This design was run with modified .lib files in place of the original ASAP7 PDK's. Gate delays, capacitances and power were changed (see the excerpt below), so these are not the results of the original ASAP7. The PDK's .lef, .gds and wire RC files are unchanged.

--- src/rtl/icache_rd_arb_if.sv ---
// Signal bundle between the fetch/prefetch requesters, the icache read port
// and the icache read arbiter.
interface icache_rd_arb_if;
  logic        fe0_read_req;
  logic [8:0]  fe0_read_asid;
  logic [31:2] fe0_read_addr;
  logic        fe0_specid;

  logic        pf_valid;
  logic        pf_ready;
  logic [8:0]  pf_asid;
  logic [31:2] pf_addr;
  logic        pf_done;
  logic        pf_drop;

  logic        de_setpc;
  logic        csr_setpc;

  logic        ic_req;
  logic [8:0]  ic_asid;
  logic [31:2] ic_addr;
  logic        ic_specid;
  logic        ic_src;

  logic        arb_fe_hold;
  logic        arb_err;

  // Requester/consumer side: drives requests, observes the arbitrated port.
  modport master (
    output fe0_read_req, fe0_read_asid, fe0_read_addr, fe0_specid,
    output pf_valid, pf_asid, pf_addr, de_setpc, csr_setpc,
    input  pf_ready, pf_done, pf_drop,
    input  ic_req, ic_asid, ic_addr, ic_specid, ic_src,
    input  arb_fe_hold, arb_err
  );

  // Arbiter side.
  modport slave (
    input  fe0_read_req, fe0_read_asid, fe0_read_addr, fe0_specid,
    input  pf_valid, pf_asid, pf_addr, de_setpc, csr_setpc,
    output pf_ready, pf_done, pf_drop,
    output ic_req, ic_asid, ic_addr, ic_specid, ic_src,
    output arb_fe_hold, arb_err
  );
endinterface

--- src/rtl/icache_rd_arb.sv ---
// Arbitrates the icache read port between fetch0 and a one-entry prefetch
// buffer; fetch normally wins, a starvation counter eventually forces prefetch.
module icache_rd_arb #(
  parameter int STARVE_MAX = 8
) (
  input logic           clk_core,
  input logic           reset_n,
  icache_rd_arb_if.slave bus
);

  typedef enum logic [1:0] {IDLE, PEND, HOLD} state_t;

  localparam logic [2:0] STARVE_LAST = 3'(STARVE_MAX - 1);

  state_t      state, state_nxt;
  logic [2:0]  starve_cnt, starve_cnt_nxt;
  logic [8:0]  hold_asid;
  logic [31:2] hold_addr;
  logic        err_q;

  logic pf_ready_w, capture, redirect, line_match;
  logic fe_grant, pf_grant, drop_w, err_set;

  assign pf_ready_w = (state == IDLE) & reset_n;
  assign capture    = bus.pf_valid & pf_ready_w;
  assign redirect   = bus.de_setpc | bus.csr_setpc;
  assign line_match = (bus.fe0_read_addr[31:5] == hold_addr[31:5]) &&
                      (bus.fe0_read_asid == hold_asid);

  always_ff @(posedge clk_core) begin
    if (!reset_n) begin
      state      <= IDLE;
      starve_cnt <= 3'd0;
      hold_asid  <= 9'd0;
      hold_addr  <= 30'd0;
      err_q      <= 1'b0;
    end else begin
      state      <= state_nxt;
      starve_cnt <= starve_cnt_nxt;
      if (capture) begin
        hold_asid <= bus.pf_asid;
        hold_addr <= bus.pf_addr;
      end
      if (err_set) err_q <= 1'b1;
    end
  end

  always_comb begin
    state_nxt      = state;
    starve_cnt_nxt = starve_cnt;
    fe_grant       = 1'b0;
    pf_grant       = 1'b0;
    drop_w         = 1'b0;
    err_set        = 1'b0;
    case (state)
      IDLE: begin
        fe_grant = bus.fe0_read_req;
        if (capture) state_nxt = PEND;
      end
      PEND: begin
        fe_grant = bus.fe0_read_req;
        if (redirect || !bus.fe0_read_req || line_match) begin
          // Redirect or same-line fetch makes the prefetch pointless.
          pf_grant       = !redirect && !bus.fe0_read_req;
          drop_w         = !pf_grant;
          state_nxt      = IDLE;
          starve_cnt_nxt = 3'd0;
        end else if (starve_cnt == STARVE_LAST) begin
          state_nxt      = HOLD;
          starve_cnt_nxt = 3'd0;
        end else begin
          starve_cnt_nxt = starve_cnt + 3'd1;
        end
      end
      HOLD: begin
        // Fetch is stalled via arb_fe_hold; a request here is a protocol error.
        err_set        = bus.fe0_read_req;
        state_nxt      = IDLE;
        starve_cnt_nxt = 3'd0;
        if (redirect) begin
          drop_w   = 1'b1;
          fe_grant = bus.fe0_read_req;
        end else begin
          pf_grant = 1'b1;
        end
      end
      default: begin
        state_nxt      = IDLE;
        starve_cnt_nxt = 3'd0;
      end
    endcase
  end

  // Pulses are suppressed while reset is applied so a discarded prefetch is silent.
  assign bus.pf_ready    = pf_ready_w;
  assign bus.pf_done     = pf_grant & reset_n;
  assign bus.pf_drop     = drop_w & reset_n;
  assign bus.ic_req      = fe_grant | (pf_grant & reset_n);
  assign bus.ic_src      = pf_grant & reset_n;
  assign bus.ic_asid     = fe_grant ? bus.fe0_read_asid : hold_asid;
  assign bus.ic_addr     = fe_grant ? bus.fe0_read_addr : hold_addr;
  assign bus.ic_specid   = fe_grant & bus.fe0_specid;
  assign bus.arb_fe_hold = (state == HOLD);
  assign bus.arb_err     = err_q;

endmodule

--- src/flat_wrapper.sv ---
// flat-port wrapper written by rule: the top's interface ports become plain ports
module icache_rd_arb_flat 
#(
  parameter int STARVE_MAX = 8
)
  (clk_core, reset_n, bus_fe0_read_req, bus_fe0_read_asid, bus_fe0_read_addr, bus_fe0_specid, bus_pf_valid, bus_pf_asid, bus_pf_addr, bus_de_setpc, bus_csr_setpc, bus_pf_ready, bus_pf_done, bus_pf_drop, bus_ic_req, bus_ic_asid, bus_ic_addr, bus_ic_specid, bus_ic_src, bus_arb_fe_hold, bus_arb_err);
  icache_rd_arb_if bus_i ();
  input logic clk_core;
  input logic reset_n;
  input wire logic [$bits(bus_i.fe0_read_req)-1:0] bus_fe0_read_req;
  input wire logic [$bits(bus_i.fe0_read_asid)-1:0] bus_fe0_read_asid;
  input wire logic [$bits(bus_i.fe0_read_addr)-1:0] bus_fe0_read_addr;
  input wire logic [$bits(bus_i.fe0_specid)-1:0] bus_fe0_specid;
  input wire logic [$bits(bus_i.pf_valid)-1:0] bus_pf_valid;
  input wire logic [$bits(bus_i.pf_asid)-1:0] bus_pf_asid;
  input wire logic [$bits(bus_i.pf_addr)-1:0] bus_pf_addr;
  input wire logic [$bits(bus_i.de_setpc)-1:0] bus_de_setpc;
  input wire logic [$bits(bus_i.csr_setpc)-1:0] bus_csr_setpc;
  output wire logic [$bits(bus_i.pf_ready)-1:0] bus_pf_ready;
  output wire logic [$bits(bus_i.pf_done)-1:0] bus_pf_done;
  output wire logic [$bits(bus_i.pf_drop)-1:0] bus_pf_drop;
  output wire logic [$bits(bus_i.ic_req)-1:0] bus_ic_req;
  output wire logic [$bits(bus_i.ic_asid)-1:0] bus_ic_asid;
  output wire logic [$bits(bus_i.ic_addr)-1:0] bus_ic_addr;
  output wire logic [$bits(bus_i.ic_specid)-1:0] bus_ic_specid;
  output wire logic [$bits(bus_i.ic_src)-1:0] bus_ic_src;
  output wire logic [$bits(bus_i.arb_fe_hold)-1:0] bus_arb_fe_hold;
  output wire logic [$bits(bus_i.arb_err)-1:0] bus_arb_err;
  assign bus_i.fe0_read_req = bus_fe0_read_req;
  assign bus_i.fe0_read_asid = bus_fe0_read_asid;
  assign bus_i.fe0_read_addr = bus_fe0_read_addr;
  assign bus_i.fe0_specid = bus_fe0_specid;
  assign bus_i.pf_valid = bus_pf_valid;
  assign bus_i.pf_asid = bus_pf_asid;
  assign bus_i.pf_addr = bus_pf_addr;
  assign bus_i.de_setpc = bus_de_setpc;
  assign bus_i.csr_setpc = bus_csr_setpc;
  assign bus_pf_ready = bus_i.pf_ready;
  assign bus_pf_done = bus_i.pf_done;
  assign bus_pf_drop = bus_i.pf_drop;
  assign bus_ic_req = bus_i.ic_req;
  assign bus_ic_asid = bus_i.ic_asid;
  assign bus_ic_addr = bus_i.ic_addr;
  assign bus_ic_specid = bus_i.ic_specid;
  assign bus_ic_src = bus_i.ic_src;
  assign bus_arb_fe_hold = bus_i.arb_fe_hold;
  assign bus_arb_err = bus_i.arb_err;
  icache_rd_arb #(.STARVE_MAX(STARVE_MAX)) u_core (.clk_core(clk_core), .reset_n(reset_n), .bus(bus_i));
endmodule
--- config.mk ---
export PLATFORM = asap7
export DESIGN_NAME = icache_rd_arb_flat
export DESIGN_NICKNAME = d
export VERILOG_FILES = /design/src/rtl/icache_rd_arb_if.sv /design/src/rtl/icache_rd_arb.sv /design/src/flat_wrapper.sv
export SDC_FILE = /design/constraint.sdc
export NUM_CORES = 1
export LEC_CHECK = 0
export ABC_CLOCK_PERIOD_IN_PS = 1530
export BUFFER_PORTS_ARGS = -buffer_cell BUFx4_ASAP7_75t_R
export CORE_ASPECT_RATIO = 0.6
export CORE_MARGIN = 1.5
export CORE_UTILIZATION = 45
export CORNER = TC
export CTS_CLUSTER_DIAMETER = 8
export DETAILED_ROUTE_END_ITERATION = 7
export PLACE_DENSITY_LB_ADDON = 0.25
export SLEW_MARGIN = 20
export SYNTH_ARGS = -nofsm -noshare
export SYNTH_HDL_FRONTEND = slang
export SYNTH_SLANG_ARGS = --single-unit
export TC_NLDM_LIB_FILES = /design/modified/asap7sc7p5t_AO_RVT_TT_nldm_211120.lib /design/modified/asap7sc7p5t_INVBUF_RVT_TT_nldm_220122.lib /design/modified/asap7sc7p5t_OA_RVT_TT_nldm_211120.lib /design/modified/asap7sc7p5t_SIMPLE_RVT_TT_nldm_211120.lib /design/modified/asap7sc7p5t_SEQ_RVT_TT_nldm_220123.lib
--- constraint.sdc ---
# times in ps, capacitances in fF
create_clock -name clk_core -period 1530 [get_ports clk_core]
set_input_delay 306 -clock clk_core [delete_from_list [all_inputs] [get_ports clk_core]]
set_output_delay 306 -clock clk_core [all_outputs]
set_load 5 [all_outputs]
--- asap7_excerpts/config.mk ---
# From asap7/config.mk (excerpt)
# A value set with ?= is a default, which the design's own settings replace.
export DONT_USE_CELLS          = *x1p*_ASAP7* *xp*_ASAP7*
export DONT_USE_CELLS          += SDF* ICG*
export IO_PLACER_H             ?= M4
export IO_PLACER_V             ?= M5
export PLACE_DENSITY ?= 0.60
export MIN_ROUTING_LAYER       ?= M2
export MIN_CLK_ROUTING_LAYER   ?= M4
export MAX_ROUTING_LAYER       ?= M7
--- asap7_excerpts/tech.lef ---
# From asap7/lef/asap7_tech_1x_201209.lef (excerpt)
LAYER M1
  TYPE ROUTING ;
  DIRECTION VERTICAL ;
  PITCH 0.036 ;
  WIDTH 0.018 ;
END M1
LAYER M2
  TYPE ROUTING ;
  DIRECTION HORIZONTAL ;
  WIDTH 0.018 ;
  PITCH 0.045 0.036 ;
END M2
LAYER M3
  TYPE ROUTING ;
  DIRECTION VERTICAL ;
  PITCH 0.036 ;
  WIDTH 0.018 ;
END M3
LAYER M4
  TYPE ROUTING ;
  DIRECTION HORIZONTAL ;
  PITCH 0.048 ;
  WIDTH 0.024 ;
END M4
LAYER M5
  TYPE ROUTING ;
  DIRECTION VERTICAL ;
  PITCH 0.048 ;
  WIDTH 0.024 ;
END M5
LAYER M6
  TYPE ROUTING ;
  DIRECTION HORIZONTAL ;
  PITCH 0.064 ;
  WIDTH 0.032 ;
END M6
LAYER M7
  TYPE ROUTING ;
  DIRECTION VERTICAL ;
  PITCH 0.064 ;
  WIDTH 0.032 ;
  TYPE ROUTING ;
  DIRECTION VERTICAL ;
END M7
# From asap7/lef/asap7sc7p5t_28_R_1x_220121a.lef (excerpt)
SITE asap7sc7p5t
  CLASS CORE ;
  SIZE 0.054 BY 0.270 ;
END asap7sc7p5t
--- asap7_excerpts/setRC.tcl ---
# From asap7/setRC.tcl (excerpt)
# kohm/um and fF/um, for estimates until the routed wires are extracted.
set_layer_rc -layer M2 -resistance 4.62311E-02 -capacitance 1.84542E-01
set_layer_rc -layer M3 -resistance 3.63251E-02 -capacitance 1.53955E-01
set_layer_rc -layer M4 -resistance 2.03083E-02 -capacitance 1.89434E-01
set_layer_rc -layer M5 -resistance 1.93005E-02 -capacitance 1.71593E-01
set_layer_rc -layer M6 -resistance 1.18619E-02 -capacitance 1.76146E-01
set_layer_rc -layer M7 -resistance 1.25311E-02 -capacitance 1.47030E-01
set_wire_rc -signal -resistance 3.23151E-02 -capacitance 1.73323E-01
set_wire_rc -clock -resistance 5.13971E-02 -capacitance 1.44549E-01
--- asap7_excerpts/modified/cells.lib ---
/* modified .lib (not the original values) */
/* Excerpt of the modified library that the flow read. It holds, for a selection of cell families,
   the type with the most total area after synthesis of run 1. It also covers part of the worst
   setup path after layout of run 1. Delay tables are given for some arcs of that path, cut to the
   rows and columns near its slews and loads. Where several tables fit an arc's edges, the slowest
   sets its delay; tables that set no delay on this path are left out. Further tables are examples,
   with their first few index points only. All files have the units and conditions of the first.
   Everything else is left out. */
/* /design/modified/asap7sc7p5t_AO_RVT_TT_nldm_211120.lib (modified) */
library (asap7sc7p5t_AO_RVT_TT_nldm_211120) {
  delay_model : table_lookup;
  capacitive_load_unit (1,ff);
  leakage_power_unit : "1pW";
  time_unit : "1ps";
  voltage_unit : "1V";
  input_threshold_pct_fall : 50;
  input_threshold_pct_rise : 50;
  nom_voltage : 0.7;
  output_threshold_pct_fall : 50;
  output_threshold_pct_rise : 50;
  slew_lower_threshold_pct_fall : 10;
  slew_lower_threshold_pct_rise : 10;
  slew_upper_threshold_pct_fall : 90;
  slew_upper_threshold_pct_rise : 90;
  lu_table_template (delay_template_7x7_x1) {
    variable_1 : input_net_transition;
    variable_2 : total_output_net_capacitance;
  }
  power_lut_template (power_template_7x7_x1) {
    variable_1 : input_transition_time;
    variable_2 : total_output_net_capacitance;
  }
  cell (AO21x1_ASAP7_75t_R) {
    area : 0.08748;
    leakage_power () {
      value : 205.053;
    }
    pin (Y) {
      direction : output;
      function : "(A1 * A2) + (B)";
      max_capacitance : 46.08;
      internal_power () {
        related_pin : "B";
        when : "(!A1 * !A2)";
        rise_power (power_template_7x7_x1) {
          index_1 ("5, 10");
          index_2 ("0.72, 1.44");
          values ( \
            "0.0646861, 0.0672806", \
            "0.0620237, 0.0644717" \
          );
        }
      }
    }
    pin (A1) {
      direction : input;
      capacitance : 0.533784;
    }
    pin (A2) {
      direction : input;
      capacitance : 0.547219;
    }
    pin (B) {
      direction : input;
      capacitance : 0.547908;
    }
  }
  cell (AOI21x1_ASAP7_75t_R) {
    area : 0.11664;
    pin (Y) {
      direction : output;
      function : "(!A1 * !B) + (!A2 * !B)";
      max_capacitance : 23.04;
      timing () {
        related_pin : "A1";
        timing_sense : negative_unate;
        timing_type : combinational;
        cell_rise (delay_template_7x7_x1) {
          index_1 ("10, 20, 40, 80");
          index_2 ("0.36, 0.72");
          values ( \
            "13.6502, 15.8439", \
            "16.3473, 18.9881", \
            "20.1951, 23.4253", \
            "25.4189, 29.6616" \
          );
        }
      }
    }
    pin (A1) {
      direction : input;
      capacitance : 1.06802;
    }
    pin (A2) {
      direction : input;
      capacitance : 0.924757;
    }
    pin (B) {
      direction : input;
      capacitance : 1.089;
    }
  }
}
/* /design/modified/asap7sc7p5t_INVBUF_RVT_TT_nldm_220122.lib (modified) */
library (asap7sc7p5t_INVBUF_RVT_TT_nldm_211120) {
  lu_table_template (delay_template_7x7_x1) {
    variable_1 : input_net_transition;
    variable_2 : total_output_net_capacitance;
  }
  cell (BUFx2_ASAP7_75t_R) {
    area : 0.0729;
    leakage_power () {
      value : 201.91;
    }
    pin (Y) {
      direction : output;
      function : "A";
      max_capacitance : 92.16;
    }
    pin (A) {
      direction : input;
      capacitance : 0.45948;
    }
  }
  cell (BUFx4_ASAP7_75t_R) {
    area : 0.10206;
    pin (Y) {
      direction : output;
      function : "A";
      max_capacitance : 184.32;
      timing () {
        related_pin : "A";
        timing_sense : positive_unate;
        timing_type : combinational;
        cell_rise (delay_template_7x7_x1) {
          index_1 ("5, 10, 20, 40");
          index_2 ("2.88, 5.76");
          values ( \
            "43.2408, 50.202", \
            "46.244, 53.5109", \
            "52.7383, 59.6694", \
            "64.8113, 71.7433" \
          );
        }
      }
    }
    pin (A) {
      direction : input;
      capacitance : 0.463326;
    }
  }
  cell (INVx1_ASAP7_75t_R) {
    area : 0.04374;
    leakage_power () {
      value : 83.3888;
    }
    pin (Y) {
      direction : output;
      function : "!A";
      max_capacitance : 46.08;
      timing () {
        related_pin : "A";
        timing_sense : negative_unate;
        timing_type : combinational;
        cell_rise (delay_template_7x7_x1) {
          index_1 ("5, 10");
          index_2 ("0.72, 1.44");
          values ( \
            "8.35765, 11.9079", \
            "10.5262, 14.0552" \
          );
        }
      }
    }
    pin (A) {
      direction : input;
      capacitance : 0.632327;
    }
  }
}
/* /design/modified/asap7sc7p5t_OA_RVT_TT_nldm_211120.lib (modified) */
library (asap7sc7p5t_OA_RVT_TT_nldm_211120) {
  lu_table_template (delay_template_7x7_x1) {
    variable_1 : input_net_transition;
    variable_2 : total_output_net_capacitance;
  }
  cell (OA21x2_ASAP7_75t_R) {
    area : 0.10206;
    leakage_power () {
      value : 216.943;
    }
    pin (Y) {
      direction : output;
      function : "(A1 * B) + (A2 * B)";
      max_capacitance : 92.16;
      timing () {
        related_pin : "A1";
        timing_sense : positive_unate;
        timing_type : combinational;
        cell_rise (delay_template_7x7_x1) {
          index_1 ("5, 10, 20");
          index_2 ("1.44, 2.88");
          values ( \
            "23.5591, 27.6782", \
            "25.2578, 29.3741", \
            "28.9551, 33.009" \
          );
        }
      }
    }
    pin (A1) {
      direction : input;
      capacitance : 0.521403;
    }
    pin (A2) {
      direction : input;
      capacitance : 0.549798;
    }
    pin (B) {
      direction : input;
      capacitance : 0.538295;
    }
  }
}
/* /design/modified/asap7sc7p5t_SIMPLE_RVT_TT_nldm_211120.lib (modified) */
library (asap7sc7p5t_SIMPLE_RVT_TT_nldm_211120) {
  lu_table_template (delay_template_7x7_x1) {
    variable_1 : input_net_transition;
    variable_2 : total_output_net_capacitance;
  }
  power_lut_template (power_template_7x7_x1) {
    variable_1 : input_transition_time;
    variable_2 : total_output_net_capacitance;
  }
  cell (AND3x1_ASAP7_75t_R) {
    area : 0.08748;
    leakage_power () {
      value : 145.094;
    }
    pin (Y) {
      direction : output;
      function : "(A * B * C)";
      max_capacitance : 46.08;
      timing () {
        related_pin : "A";
        timing_sense : positive_unate;
        timing_type : combinational;
        cell_rise (delay_template_7x7_x1) {
          index_1 ("5, 10");
          index_2 ("0.72, 1.44, 2.88");
          values ( \
            "22.1222, 25.9425, 32.4757", \
            "23.431, 27.299, 33.7572" \
          );
        }
      }
    }
    pin (A) {
      direction : input;
      capacitance : 0.607448;
    }
    pin (B) {
      direction : input;
      capacitance : 0.569605;
    }
    pin (C) {
      direction : input;
      capacitance : 0.568859;
    }
  }
  cell (NAND2x1_ASAP7_75t_R) {
    area : 0.08748;
    leakage_power () {
      value : 133.204;
    }
    pin (Y) {
      direction : output;
      function : "(!A) + (!B)";
      max_capacitance : 46.08;
      timing () {
        related_pin : "A";
        timing_sense : negative_unate;
        timing_type : combinational;
        cell_rise (delay_template_7x7_x1) {
          index_1 ("5, 10");
          index_2 ("0.72, 1.44, 2.88");
          values ( \
            "11.2073, 14.4086, 20.6526", \
            "13.0599, 16.3663, 22.5895" \
          );
        }
      }
    }
    pin (A) {
      direction : input;
      capacitance : 0.732735;
    }
    pin (B) {
      direction : input;
      capacitance : 0.732845;
    }
  }
  cell (NOR2x1_ASAP7_75t_R) {
    area : 0.08748;
    leakage_power () {
      value : 130.48;
    }
    pin (Y) {
      direction : output;
      function : "(!A * !B)";
      max_capacitance : 46.08;
      timing () {
        related_pin : "A";
        timing_sense : negative_unate;
        timing_type : combinational;
        cell_rise (delay_template_7x7_x1) {
          index_1 ("5, 10");
          index_2 ("0.72, 1.44");
          values ( \
            "15.2887, 19.9104", \
            "17.7655, 22.4238" \
          );
        }
      }
      internal_power () {
        related_pin : "B";
        rise_power (power_template_7x7_x1) {
          index_1 ("5, 10");
          index_2 ("0.72, 1.44, 2.88");
          values ( \
            "0.202992, 0.20697, 0.209829", \
            "0.196556, 0.202678, 0.204376" \
          );
        }
      }
    }
    pin (A) {
      direction : input;
      capacitance : 0.871183;
    }
    pin (B) {
      direction : input;
      capacitance : 0.884947;
    }
  }
  cell (OR4x1_ASAP7_75t_R) {
    area : 0.10206;
    leakage_power () {
      value : 131.464;
    }
    pin (Y) {
      direction : output;
      function : "(A) + (B) + (C) + (D)";
      max_capacitance : 46.08;
      timing () {
        related_pin : "B";
        timing_sense : positive_unate;
        timing_type : combinational;
        cell_fall (delay_template_7x7_x1) {
          index_1 ("20, 40");
          index_2 ("1.44, 2.88, 5.76");
          values ( \
            "78.6319, 91.0954, 111.971", \
            "87.3768, 99.9167, 120.769" \
          );
        }
      }
      timing () {
        related_pin : "D";
        timing_sense : positive_unate;
        timing_type : combinational;
        cell_fall (delay_template_7x7_x1) {
          index_1 ("5, 10, 20, 40, 80");
          index_2 ("0.72, 1.44, 2.88");
          values ( \
            "69.3139, 77.0077, 89.4796", \
            "71.2239, 78.8939, 91.3639", \
            "74.7476, 82.4571, 94.9258", \
            "81.1967, 88.8837, 101.289", \
            "90.452, 98.3792, 111.277" \
          );
        }
      }
    }
    pin (A) {
      direction : input;
      capacitance : 0.47694;
    }
    pin (B) {
      direction : input;
      capacitance : 0.441484;
    }
    pin (C) {
      direction : input;
      capacitance : 0.438222;
    }
    pin (D) {
      direction : input;
      capacitance : 0.453786;
    }
  }
  cell (OR5x1_ASAP7_75t_R) {
    area : 0.11664;
    pin (Y) {
      direction : output;
      function : "(A) + (B) + (C) + (D) + (E)";
      max_capacitance : 46.08;
      timing () {
        related_pin : "E";
        timing_sense : positive_unate;
        timing_type : combinational;
        cell_fall (delay_template_7x7_x1) {
          index_1 ("20, 40");
          index_2 ("0.72, 1.44");
          values ( \
            "91.504, 100.058", \
            "97.6098, 106.19" \
          );
        }
      }
    }
    pin (A) {
      direction : input;
      capacitance : 0.413329;
    }
    pin (B) {
      direction : input;
      capacitance : 0.375734;
    }
    pin (C) {
      direction : input;
      capacitance : 0.374405;
    }
    pin (D) {
      direction : input;
      capacitance : 0.374909;
    }
    pin (E) {
      direction : input;
      capacitance : 0.404755;
    }
  }
  cell (XNOR2x2_ASAP7_75t_R) {
    area : 0.16038;
    leakage_power () {
      value : 293.306;
    }
    pin (Y) {
      direction : output;
      function : "(A * B) + (!A * !B)";
      max_capacitance : 92.16;
      timing () {
        related_pin : "B";
        timing_sense : negative_unate;
        timing_type : combinational;
        when : "!A";
        cell_fall (delay_template_7x7_x1) {
          index_1 ("20, 40");
          index_2 ("1.44, 2.88, 5.76");
          values ( \
            "52.7687, 57.7985, 65.9939", \
            "58.1833, 63.2065, 71.3953" \
          );
        }
      }
    }
    pin (A) {
      direction : input;
      capacitance : 1.05047;
    }
    pin (B) {
      direction : input;
      capacitance : 1.01558;
    }
  }
}
/* /design/modified/asap7sc7p5t_SEQ_RVT_TT_nldm_220123.lib (modified) */
library (asap7sc7p5t_SEQ_RVT_TT_nldm_220123) {
  lu_table_template (delay_template_7x7) {
    variable_1 : input_net_transition;
    variable_2 : total_output_net_capacitance;
  }
  power_lut_template (passive_power_template_7x1) {
    variable_1 : input_transition_time;
  }
  cell (DFFHQNx1_ASAP7_75t_R) {
    area : 0.2916;
    leakage_power () {
      value : 454.879;
    }
    pin (QN) {
      direction : output;
      function : "IQN";
      max_capacitance : 46.08;
      timing () {
        related_pin : "CLK";
        timing_sense : non_unate;
        timing_type : rising_edge;
        cell_rise (delay_template_7x7) {
          index_1 ("5, 10, 20");
          index_2 ("0.72, 1.44, 2.88");
          values ( \
            "61.889, 68.3212, 78.7973", \
            "64.1669, 70.6064, 81.0847", \
            "68.4679, 74.9092, 85.3863" \
          );
        }
      }
    }
    pin (CLK) {
      direction : input;
      capacitance : 0.394031;
      internal_power () {
        when : "(!D * !QN)";
        fall_power (passive_power_template_7x1) {
          index_1 ("5, 10");
          values ( \
            "0.619744, 0.616037" \
          );
        }
      }
    }
    pin (D) {
      direction : input;
      capacitance : 0.463822;
    }
    ff (IQN,IQNN) {
      clocked_on : "CLK";
      next_state : "!D";
    }
  }
}
The following results are with the modified .lib, not the original.
Yosys cells after proc, flatten, opt, wreduce, memory -nomap -nowiden:

Index checks and enable logic that the tools add are counted.

* register bits after elaboration: 45
* input bits: 85
* output and inout bits: 47

* $add $sub $neg: 1
* equal/unequal tests: 7
* multiplexer cells: 18
* bitwise operators: 7
* reduce and logical (&&, ||, !) cells: 10

Operator list (count)
* 2-to-1 mux 30 bit: 1
* equality test 27 bit: 1
* equality test 9 bit: 1
* 2-to-1 mux 9 bit: 1
* 2-to-1 mux 1 bit: 6
* 2-to-1 mux 2 bit: 3
* 2-to-1 mux 3 bit: 2
* one-hot mux 1 bit (2 select lines): 3
* one-hot mux 3 bit (2 select lines): 1
* bitwise AND 1 bit: 5
* one-hot mux 2 bit (2 select lines): 1
* adder 3 x 1 -> 3 bit, second input constant: 1
* equality test 3 bit, second input constant: 1
* logical NOT 1 bit: 3
* != test 3 x 1 -> 1 bit, second input constant: 1
* equality test 2 x 1 -> 1 bit, second input constant: 1
* equality test 2 bit, second input constant: 1
* logical AND 1 bit: 2
* logical NOT 2 bit: 1
* logical OR 1 bit: 2
* != test 2 x 1 -> 1 bit, second input constant: 1
* OR 1 bit: 2
* AND reduction 2 bit: 1
* OR reduction 2 bit: 1

Depth between registers and ports, before layout:

Gate-level depths: netlist of run 1.

* depth after elaboration: 7
* depth in mapped cells: 7

Worst setup path after synthesis of run 1:

Ideal clock, no wire load.

* path kind: in2out
* start point: input bus_fe0_read_addr[12]
* end point: output bus_pf_drop
* arrival time: 720.7 ps
* setup slack: 503.3 ps
* stages on the path: 6
* path buffers: 0
* cells stage by stage: XNOR2x2 -> OR4x1 -> OR5x1 -> OR4x1 -> OR4x1 -> AOI21x1

* word-level cells in the longest chain between the ends: 6

RTL lines
* from (decl): RTL line flat_wrapper.sv:12 `input wire logic [$bits(bus_i.fe0_read_addr)-1:0] bus_fe0_read_addr;`
* equality test 27 bit: RTL line icache_rd_arb.sv:27 `assign line_match = (bus.fe0_read_addr[31:5] == hold_addr[31:5]) &&`
* logical AND 1 bit: RTL line icache_rd_arb.sv:27
* logical OR 1 bit: RTL line icache_rd_arb.sv:62 `if (redirect || !bus.fe0_read_req || line_match) begin`
* 2-to-1 mux 1 bit: RTL line icache_rd_arb.sv:62
* one-hot mux 1 bit (2 select lines): RTL line icache_rd_arb.sv:55 `case (state)`
* bitwise AND 1 bit: RTL line icache_rd_arb.sv:97 `assign bus.pf_drop = drop_w & reset_n;`
* to (decl): RTL line flat_wrapper.sv:21 `output wire logic [$bits(bus_i.pf_drop)-1:0] bus_pf_drop;`

Every way passes these cells.

Worst setup path in the final report of run 1:

Same ends and word-level chain as after synthesis.

Use of the excerpt's cells after synthesis of run 1:

Instances and area
* DFFHQNx1: count 45, total area 13.122 um^2
* AO21x1: count 82, total area 7.173 um^2
* NOR2x1: count 50, total area 4.374 um^2
* AND3x1: count 44, total area 3.849 um^2
* XNOR2x2: count 24, total area 3.849 um^2
* INVx1: count 46, total area 2.012 um^2
* BUFx2: count 25, total area 1.822 um^2
* OR4x1: count 15, total area 1.531 um^2
* OR5x1: count 6, total area 0.700 um^2
* NAND2x1: count 5, total area 0.437 um^2
* OA21x2: count 4, total area 0.408 um^2
* AOI21x1: count 2, total area 0.233 um^2
* other types (12): count 33, total area 3.893 um^2
* total: count 381, total area 43.405 um^2

Worst setup path after layout of run 1, arc by arc:

With extracted wires. A load is pins plus wire; the timer also models wire resistance, so a delay can differ from the table's value at that load.

* path kind: in2out
* arrival at the input port: 306.0 ps

Arcs
* BUFx4: timing arc A->Y, edges rise->rise, input wire delay 0.0 ps, input transition 0.1 ps, fanout 2, load 1.82 fF, cell delay 37.8 ps
* XNOR2x2: timing arc B->Y, edges rise->fall, input wire delay 0.2 ps, input transition 20.5 ps, fanout 2, load 1.71 fF, cell delay 53.7 ps
* OR4x1: timing arc D->Y, edges fall->fall, input wire delay 0.3 ps, input transition 18.5 ps, fanout 1, load 0.54 fF, cell delay 72.3 ps
* OR5x1: timing arc E->Y, edges fall->fall, input wire delay 0.0 ps, input transition 23.6 ps, fanout 1, load 0.58 fF, cell delay 90.9 ps
* OR4x1: timing arc B->Y, edges fall->fall, input wire delay 0.1 ps, input transition 27.9 ps, fanout 3, load 2.08 fF, cell delay 87.5 ps
* OR4x1: timing arc D->Y, edges fall->fall, input wire delay 0.3 ps, input transition 45.5 ps, fanout 1, load 1.15 fF, cell delay 87.0 ps
* AOI21x1: timing arc A1->Y, edges fall->rise, input wire delay 0.1 ps, input transition 33.9 ps, fanout 1, load 0.51 fF, cell delay 20.3 ps
* BUFx4: timing arc A->Y, edges rise->rise, input wire delay 0.0 ps, input transition 28.6 ps, fanout 1, load 5.29 fF, cell delay 63.5 ps

* arrival time: 820.8 ps
* required time: 1224.0 ps
* setup slack: 403.2 ps

The following results are with the modified .lib, not the original.
==> impl_metrics.env, run 1 <==
export IMPL_p_per_area_nw_per_um2=1500
export IMPL_tightest_slew_ps=171.6
export IMPL_slowest_delay_ps=91
export IMPL_hp_class="reg2reg"
export IMPL_postCtsResizedCells=0
export IMPL_grt_usage_pct=8.403
export IMPL_ys_ff_latch=45
export IMPL_drv_cap=0
export IMPL_syn2layout_area_growth_pct=33.52
export IMPL_dp_hpwl_um=920.3
export IMPL_syn_inst=381
export IMPL_nets=582
export IMPL_layout_commonest_cell="BUFx4"
export IMPL_rows=27
export IMPL_dieArea_um2=166.3
export IMPL_drt_wl_total_um=1180
export IMPL_cts_hold_buf=0
export IMPL_via_per_inst=6.878
export IMPL_yosysSeqAreaShare_pct=30.23
export IMPL_grt_max_degree=56
export IMPL_clkLatencyLatePin_ps=108
export IMPL_clkSinkCount=45
export IMPL_synth_comb_area_leader="simple AND/OR/NAND/NOR gates"
export IMPL_synth_warnings=1
export IMPL_crit_required_ps=1224
export IMPL_hold_viol=0
export IMPL_cts_buffer_depth=2
export IMPL_numCtsBuffers=5
export IMPL_path_clk_slew_ps=42
export IMPL_wirelength_m2_um=483
export IMPL_cp_max_fo=3
export IMPL_grt_pass1_vias=3533
export IMPL_first_pass_iters=4
export IMPL_leakage_nw=85.13
export IMPL_critPathKind="in2out"
export IMPL_cpMostUsedCell="OR4x1"
export IMPL_worstPathCellList="BUFx4, XNOR2x2, OR4x1, OR5x1, OR4x1, OR4x1, AOI21x1, BUFx4"
export IMPL_fin_setup_tns_ps=0
export IMPL_syn_area_um2=43.41
export IMPL_multi_input_area_um2=26.36
export IMPL_yosys_area_share_simple_pct=28.35
export IMPL_n_antenna_cell=0
export IMPL_yosys_area_share_adder_pct=0
export IMPL_wl_per_cell_um=2.142
export IMPL_final_antenna_net_count=0
export IMPL_hp_start="u_core.bus.arb_err$_SDFFE_PN0P_"
export IMPL_place_ws_ps=404.2
export IMPL_fin_crit_sh_pct=73.64
export IMPL_rsz0062_at_grt="no"
export IMPL_crit_start="bus_fe0_read_addr[12]"
export IMPL_critPathLaunchType="input port"
export IMPL_drtIter0Drc=110
export IMPL_mostFrequentLayoutCells="136 x BUFx4, 82 x AO21x1, 50 x NOR2x1, 46 x INVx1, 45 x DFFHQNx1"
export IMPL_synth_cell_type_count=24
export IMPL_fin_skew_ps=5.180
export IMPL_worstSetupEndpointType="output pin"
export IMPL_grt_ovfl_total=0
export IMPL_wl_m4_um=179
export IMPL_ios=132
export IMPL_setup_viol=0
export IMPL_start_util_pct=47.12
export IMPL_drive_gt1_share_pct=38.43
export IMPL_die_x_um=15.68
export IMPL_wl_m3_um=438
export IMPL_period_needed_ps=1127
export IMPL_cts_root_buf="BUFx4"
export IMPL_timing_rr_start="u_core.hold_addr[18]$_SDFFE_PN0P_"
export IMPL_synth_compound_area_share_pct=20.49
export IMPL_synth_avg_cell_area_um2=0.1139
export IMPL_setup_ws_ps=403.2
export IMPL_regArea_um2=13.12
export IMPL_cts_setup_buffers=0
export IMPL_fp_coreArea_um2=92.12
export IMPL_fmax_ghz=0.8875
export IMPL_synth_nets=466
export IMPL_globalplace_congestion=0.5473
export IMPL_grt_pass1_wl_um=1781
export IMPL_cts_htree_levels=2
export IMPL_slew_headroom_pct=46.38
export IMPL_vias=3790
export IMPL_worst_ir_drop_vdd_mv=0.4278
export IMPL_worstPathArrival_ps=821
export IMPL_drv_slew=0
export IMPL_cpMaxStageDelayCell="OR5x1"
export IMPL_status="finished, final reports clean"
export IMPL_fillerInstances=527
export IMPL_yosys_area_share_xor_xnor_pct=11.89
export IMPL_drc=0
export IMPL_tritoncts="built"
export IMPL_dieHeight_um=10.61
export IMPL_port_buffers=131
-- flip-flops by register name (all words and copies together) (netlist names) --
register            flops
u_core.hold_addr       30
u_core.hold_asid        9
u_core.starve_cnt       3
u_core.state            2
u_core.bus.arb_err      1
-- where the power goes --
part / total [mW] / switching (mW) / internal [mW]
Clock: 0.0157 / 0.00985 / 0.00582
Sequential: 0.0431 / 0.00274 / 0.0404
Combinational: 0.0281 / 0.0150 / 0.0130
Total: 0.0869 / 0.0276 / 0.0592
-- worst max-delay path: cells and delay by family --
kind,cells,cell delay (ps)
buffers and inverters,2,101
and+or+nand+nor,4,338
xor gates and xnor gates,1,54
AOI/OAI and AO/OA,1,20
-- path summary, 6_finish.rpt --
path              slack, ps                           endpoint  depth (start not counted)
hold reg to reg         103    u_core.bus.arb_err$_SDFFE_PN0P_                          3
hold / removal          103    u_core.bus.arb_err$_SDFFE_PN0P_                          3
setup / recovery        403                        bus_pf_drop                          8
setup reg to reg       1011  u_core.starve_cnt[1]$_SDFFE_PN0N_                          6
-- cells in the mapped netlist --
library cell	instances	area, µm²
XNOR2x1	2	0.3499
OR3x1	4	0.3499
INVx1	46	2.012
AO22x1	2	0.2624
BUFx2	25	1.823
AOI21x1	2	0.2333
DFFHQNx1	45	13.12
OA21x2	4	0.4082
AND4x1	1	0.1021
AO21x1	82	7.173
AND2x2	10	0.8748
AND3x1	44	3.849
OR5x1	6	0.6998
OR2x2	1	0.08748
OAI22x1	2	0.2916
BUFx3	1	0.08748
XOR2x2	6	0.9623
NAND2x1	5	0.4374
AO22x2	1	0.1458
NOR2x1	50	4.374
AO33x2	1	0.1458
OR4x1	15	1.531
XNOR2x2	24	3.849
OA211x2	2	0.2333
-- metrics by stage --
| stage | cells | cell area, µm² | hold slack (ps) | power, mW | utilization [%] |
|---|---|---|---|---|---|
| after floorplan | 381 | 43.40 | 101.9 | 0.06257 | - |
| after detailed placement | 542 | 56.61 | 103.5 | 0.07263 | 61.46 |
| after global routing | 551 | 57.96 | 104.4 | 0.08983 | 62.92 |
| after CTS | 549 | 57.37 | 102.5 | 0.08686 | 62.28 |
| after global placement | 542 | 56.61 | 103.9 | 0.07249 | 61.46 |
| final | 551 | 57.96 | 102.8 | 0.08692 | 62.92 |
-- metal layers --
metal / track usage (%) / part of all wire [%]
M7: 0 / 0
M6: 0 / 0
M4: 5.068 / 15
M5: 3.174 / 6.6
M3: 13.14 / 37
M2: 20.09 / 41
-- cell type report --
cell class                 count  area share, %
timing repair buffer         135          24.38
multi-input combinational    264          45.48
sequential                    45          22.64
inverter                      46          3.472
tap                           54          2.717
clock buffer                   7          1.308
-- logic make-up (layout without fill, tap and decap cells) --
logic type | Yosys count | in the layout
xor gates and xnor gates | 32 | 32
and+or+nand+nor | 136 | 136
DFF | 45 | 45
buffers and inverters | 72 | 188
AOI/OAI and AO/OA | 96 | 96
No activity file was read; power rests on OpenSTA's default activity.
==> run 2, diff against run 1 <==
- ABC_CLOCK_PERIOD_IN_PS: 1530 -> 1020
- clock period: 1530 -> 1020 ps (I/O delays scaled with it)
The following results are with the modified .lib, not the original.
==> impl_metrics.env, run 2 (synthesized netlist as in run 1, its figures left out) <==
export IMPL_p_per_area_nw_per_um2=2211
export IMPL_holdPathStages=3
export IMPL_worstPathArrival_ps=720
export IMPL_critPathLaunchType="input port"
export IMPL_fin_skew_ps=5.973
export IMPL_numCtsBuffers=5
export IMPL_cts_root_buf="BUFx4"
export IMPL_largest_reg_flops=30
export IMPL_grt_pass1_vias=3499
export IMPL_rows=27
export IMPL_ios=132
export IMPL_fmax_ghz=1.083
export IMPL_n_antenna_cell=0
export IMPL_crit_required_ps=816
export IMPL_postCtsResizedCells=0
export IMPL_die_x_um=15.68
export IMPL_clkSinkCount=45
export IMPL_start_util_pct=47.12
export IMPL_setup_ws_ps=96.49
export IMPL_setup_viol=0
export IMPL_worst_ir_drop_vdd_mv=0.5679
export IMPL_reg_top3="u_core.hold_addr (30), u_core.hold_asid (9), u_core.starve_cnt (3)"
export IMPL_final_antenna_net_count=0
export IMPL_fin_crit_sh_pct=90.54
export IMPL_top_register="u_core.hold_addr"
export IMPL_drtIter0Drc=85
export IMPL_place_ws_ps=96.75
export IMPL_drive_gt1_share_pct=38.31
export IMPL_reg2reg_depth=6
export IMPL_cts_buffer_depth=2
export IMPL_slowest_delay_ps=91
export IMPL_critPathKind="in2out"
export IMPL_wl_per_cell_um=2.185
export IMPL_dp_hpwl_um=939.6
export IMPL_cts_htree_levels=2
export IMPL_cts_setup_buffers=0
export IMPL_dieArea_um2=166.3
export IMPL_grt_max_degree=56
export IMPL_cp_depth=8
export IMPL_cpMostUsedCell="OR4x1"
export IMPL_drv_slew=0
export IMPL_worstPathCellList="BUFx4, XNOR2x2, OR4x1, OR5x1, OR4x1, OR4x1, AOI21x1, BUFx4"
export IMPL_dieHeight_um=10.61
export IMPL_drt_wl_total_um=1202
export IMPL_rsz0062_at_grt="no"
export IMPL_period_needed_ps=923.5
export IMPL_fillerInstances=500
export IMPL_fin_setup_tns_ps=0
export IMPL_hp_class="reg2reg"
export IMPL_cp_max_fo=3
export IMPL_drc=0
export IMPL_path_buf_inv=2
export IMPL_critPathTopFamily="simple AND/OR/NAND/NOR gates"
export IMPL_grt_usage_pct=8.593
export IMPL_syn2layout_area_growth_pct=33.35
export IMPL_hold_viol=0
export IMPL_cts_hold_buf=0
export IMPL_clkLatencyLatePin_ps=108
export IMPL_cpMaxStageDelayCell="OR5x1"
export IMPL_globalplace_congestion=0.5553
export IMPL_tritoncts="built"
export IMPL_nets=582
export IMPL_leakage_nw=85.06
export IMPL_via_per_inst=7.082
export IMPL_grt_pass1_wl_um=1818
export IMPL_first_pass_iters=4
export IMPL_slew_headroom_pct=46.05
export IMPL_tightest_slew_ps=172.6
export IMPL_mostFrequentLayoutCells="136 x BUFx4, 82 x AO21x1, 50 x NOR2x1, 46 x INVx1, 45 x DFFHQNx1"
export IMPL_vias=3895
export IMPL_fp_coreArea_um2=92.12
export IMPL_port_buffers=131
export IMPL_drv_cap=0
export IMPL_path_clk_slew_ps=43
export IMPL_layout_commonest_cell="BUFx4"
export IMPL_worstSetupEndpointType="output pin"
export IMPL_grt_ovfl_total=0
export IMPL_status="finished, final reports clean"
run 2: cell types whose count changed in the layout (fill, tap and decap cells not counted), sizes merged:
cell,before,now
BUF,142,140
INV,46,47
run 2: layout make-up:
cell class | count | area (µm²) | area share [%]
repair buffers | 135 | 14.24 | 24.61
flip-flops and latches | 45 | 13.12 | 22.67
well taps | 54 | 1.575 | 2.720
clock buffers | 5 | 0.5103 | 0.8816
inverters | 46 | 2.012 | 3.476
multi-input cells | 264 | 26.36 | 45.54
clock inverters | 1 | 0.05832 | 0.1008
run 2: worst paths after layout:
check | start | end | slack (ps)
worst max-delay path | bus_fe0_read_addr[12] | bus_pf_drop | 96
worst min-delay path | u_core.bus.arb_err$_SDFFE_PN0P_ | u_core.bus.arb_err$_SDFFE_PN0P_ | 106
worst max register to register | u_core.hold_addr[18]$_SDFFE_PN0P_ | u_core.starve_cnt[1]$_SDFFE_PN0N_ | 505
worst min register to register | u_core.bus.arb_err$_SDFFE_PN0P_ | u_core.bus.arb_err$_SDFFE_PN0P_ | 106
run 2: worst reg2reg max path: stages (launching register included):
cell	delay, ps
DFFHQNx1	106
AO22x1	58
OR5x1	91
OR3x1	63
OR4x1	87
AO33x2	69
AO22x2	43
run 2: stage by stage:
| stage | util [%] | power, mW | cell area [µm²] | hold slack, ps | std cells |
|---|---|---|---|---|---|
| final | 62.84 | 0.1280 | 57.88 | 105.6 | 550 |
| after global routing | 62.84 | 0.1321 | 57.88 | 108.6 | 550 |
| after CTS | 62.14 | 0.1278 | 57.24 | 104.9 | 548 |
| after detailed placement | 61.52 | 0.1091 | 56.67 | 105.7 | 542 |
| after global placement | 61.52 | 0.1087 | 56.67 | 103.9 | 542 |
| after floorplan | - | 0.09383 | 43.40 | 101.9 | 381 |
run 2: per-layer routing:
| metal | track usage, % | vias to the layer above | routed length (µm) |
|---|---|---|---|
| M3 | 13.83 | 325 | 464 |
| M2 | 20.33 | 1995 | 483 |
| M4 | 5.304 | 73 | 185 |
| M6 | 0 | 0 | 0 |
| M1 | - | 1500 | - |
| M7 | 0 | - | 0 |
| M5 | 2.846 | 2 | 67 |
run 2: power breakdown:
part           leakage (nW)  total (mW)  internal [mW]  switching [mW]
sequential             20.0      0.0647         0.0605         0.00419
clock                 0.967      0.0208        0.00622          0.0145
combinational          64.1      0.0424         0.0197          0.0227
==> run 3, diff against run 2 <==
- PLACE_DENSITY: not set -> 0.77
- PLACE_DENSITY_LB_ADDON: 0.25 -> not set
The following results are with the modified .lib, not the original.
==> impl_metrics.env, run 3 (synthesized netlist as in run 1, its figures left out) <==
export IMPL_fin_util_pct=62.31
export IMPL_fin_skew_ps=4.872
export IMPL_final_antenna_net_count=0
export IMPL_leakage_nw=83.82
export IMPL_wl_m3_um=428
export IMPL_clock_power_share_pct=17.2
export IMPL_worstSetupEndpointType="output pin"
export IMPL_slew_headroom_pct=42.10
export IMPL_pwr_share_comb_pct=32.5
export IMPL_drtIter0Drc=95
export IMPL_reg2reg_depth=6
export IMPL_rows=27
export IMPL_grt_max_degree=48
export IMPL_intPower_uw=86.51
export IMPL_rsz0062_at_grt="no"
export IMPL_p_per_area_nw_per_um2=2241
export IMPL_via_per_inst=6.862
export IMPL_dieHeight_um=10.61
export IMPL_tightest_slew_ps=185.3
export IMPL_dp_hpwl_um=931.1
export IMPL_cts_setup_buffers=0
export IMPL_drive_gt1_share_pct=38.31
export IMPL_first_pass_iters=4
export IMPL_cts_root_buf="BUFx4"
export IMPL_swShare_pct=32.67
export IMPL_tritoncts="built"
export IMPL_fmax_ghz=1.073
export IMPL_status="finished, final reports clean"
export IMPL_timing_rr_start="u_core.hold_asid[0]$_SDFFE_PN0P_"
export IMPL_wirelength_m2_um=482
export IMPL_instances_no_fill=550
export IMPL_reg2reg_to="u_core.starve_cnt[1]$_SDFFE_PN0N_"
export IMPL_postCtsResizedCells=0
export IMPL_critPathLaunchType="input port"
export IMPL_crit_required_ps=816
export IMPL_mostFrequentLayoutCells="136 x BUFx4, 82 x AO21x1, 50 x NOR2x1, 46 x INVx1, 45 x DFFHQNx1"
export IMPL_drv_cap=0
export IMPL_hold_viol=0
export IMPL_largest_reg_flops=30
export IMPL_clkSinkCount=45
export IMPL_top_register="u_core.hold_addr"
export IMPL_worst_ir_drop_vdd_mv=0.5767
export IMPL_period_needed_ps=932.4
export IMPL_worstPathArrival_ps=728
export IMPL_hp_class="reg2reg"
export IMPL_reg_top3="u_core.hold_addr (30), u_core.hold_asid (9), u_core.starve_cnt (3)"
export IMPL_cts_htree_levels=2
export IMPL_dp_cells=543
export IMPL_wl_m4_um=197
export IMPL_critPathKind="in2out"
export IMPL_n_antenna_cell=0
export IMPL_crit_end="bus_pf_drop"
export IMPL_port_buffers=131
export IMPL_worst_r2r_setup_slack_ps=499
export IMPL_die_x_um=15.68
export IMPL_grt_ovfl_total=0
export IMPL_fin_crit_sh_pct=91.41
export IMPL_fin_setup_tns_ps=0
export IMPL_setup_viol=0
export IMPL_dieArea_um2=166.3
export IMPL_p_sw_uw=42.02
export IMPL_start_util_pct=47.12
export IMPL_grt_usage_pct=8.440
export IMPL_crit_start="bus_fe0_read_addr[12]"
export IMPL_cp_max_fo=3
export IMPL_drt_wl_total_um=1181
export IMPL_ios=132
export IMPL_fp_coreArea_um2=92.12
export IMPL_syn2layout_area_growth_pct=32.25
export IMPL_grt_pass1_vias=3509
export IMPL_numCtsBuffers=5
export IMPL_nets=581
export IMPL_path_clk_slew_ps=42
export IMPL_drv_slew=0
export IMPL_wl_per_cell_um=2.147
export IMPL_cts_hold_buf=0
export IMPL_clkLatencyLatePin_ps=109
export IMPL_layout_commonest_cell="BUFx4"
export IMPL_grt_pass1_wl_um=1781
export IMPL_seqPwrFrac_pct=50.3
export IMPL_cts_buffer_depth=2
export IMPL_vias=3774
export IMPL_globalplace_congestion=0.5392
export IMPL_drc=0
-- run 3: power groups by stage --
stage | Sequential [mW] | Clock [mW] | Combinational, mW
final | 0.0647 | 0.0221 | 0.0418
after global placement | 0.0672 | 0 | 0.0415
after detailed placement | 0.0673 | 0 | 0.0417
after global routing | 0.0650 | 0.0238 | 0.0437
after CTS | 0.0647 | 0.0222 | 0.0419
after floorplan | 0.0666 | 0 | 0.0272
-- run 3: final cells by class --
cell class | instances | area, µm²
sequential | 45 | 13.12
fill | 506 | 34.72
tap | 54 | 1.575
timing repair buffer | 134 | 13.69
multi-input combinational | 264 | 26.36
clock buffer | 5 | 0.5103
clock inverter | 2 | 0.1312
inverter | 46 | 2.012
-- run 3: through the flow --
stage               power (mW)  hold slack (ps)  area, µm²  worst slack [ps]
floorplan              0.09383            101.9      43.40             197.3
global placement        0.1086            103.6      56.76             89.83
detailed placement      0.1090            104.0      56.76             88.31
CTS                     0.1288            103.2      57.40             89.51
global route            0.1325            108.6      57.40             79.37
finish                  0.1286            104.8      57.40             87.61
-- run 3: worst max-delay path, stage by stage --
cell and delay, ps:
BUFx4 38, XNOR2x2 55, OR4x1 73, OR5x1 91, OR4x1 93, OR4x1 89, AOI21x1 21, BUFx4 64
-- run 3: how the worst min path moves through the flow --
| stage | from | end | cells after the start |
|---|---|---|---|
| 6_report | u_core.bus.arb_err$_SDFFE_PN0P_ | u_core.bus.arb_err$_SDFFE_PN0P_ | 3 |
| 5_1_grt | u_core.hold_addr[4]$_SDFFE_PN0P_ | u_core.hold_addr[4]$_SDFFE_PN0P_ | 3 |
| 4_1_cts | u_core.bus.arb_err$_SDFFE_PN0P_ | u_core.bus.arb_err$_SDFFE_PN0P_ | 3 |
| 3_5_place_dp | u_core.hold_addr[4]$_SDFFE_PN0P_ | u_core.hold_addr[4]$_SDFFE_PN0P_ | 3 |
| 3_3_place_gp | u_core.hold_addr[4]$_SDFFE_PN0P_ | u_core.hold_addr[4]$_SDFFE_PN0P_ | 3 |
| 2_1_floorplan | u_core.hold_addr[2]$_SDFFE_PN0P_ | u_core.hold_addr[2]$_SDFFE_PN0P_ | 3 |
-- run 3: routing by layer --
layer	share of wire, %	vias to the layer above	global-route usage (%)
M7	0	-	0
M6	0	0	0
M5	6.1	0	3.048
M4	17	78	5.351
M3	36	299	12.95
M2	41	1898	20.33
M1	-	1499	-
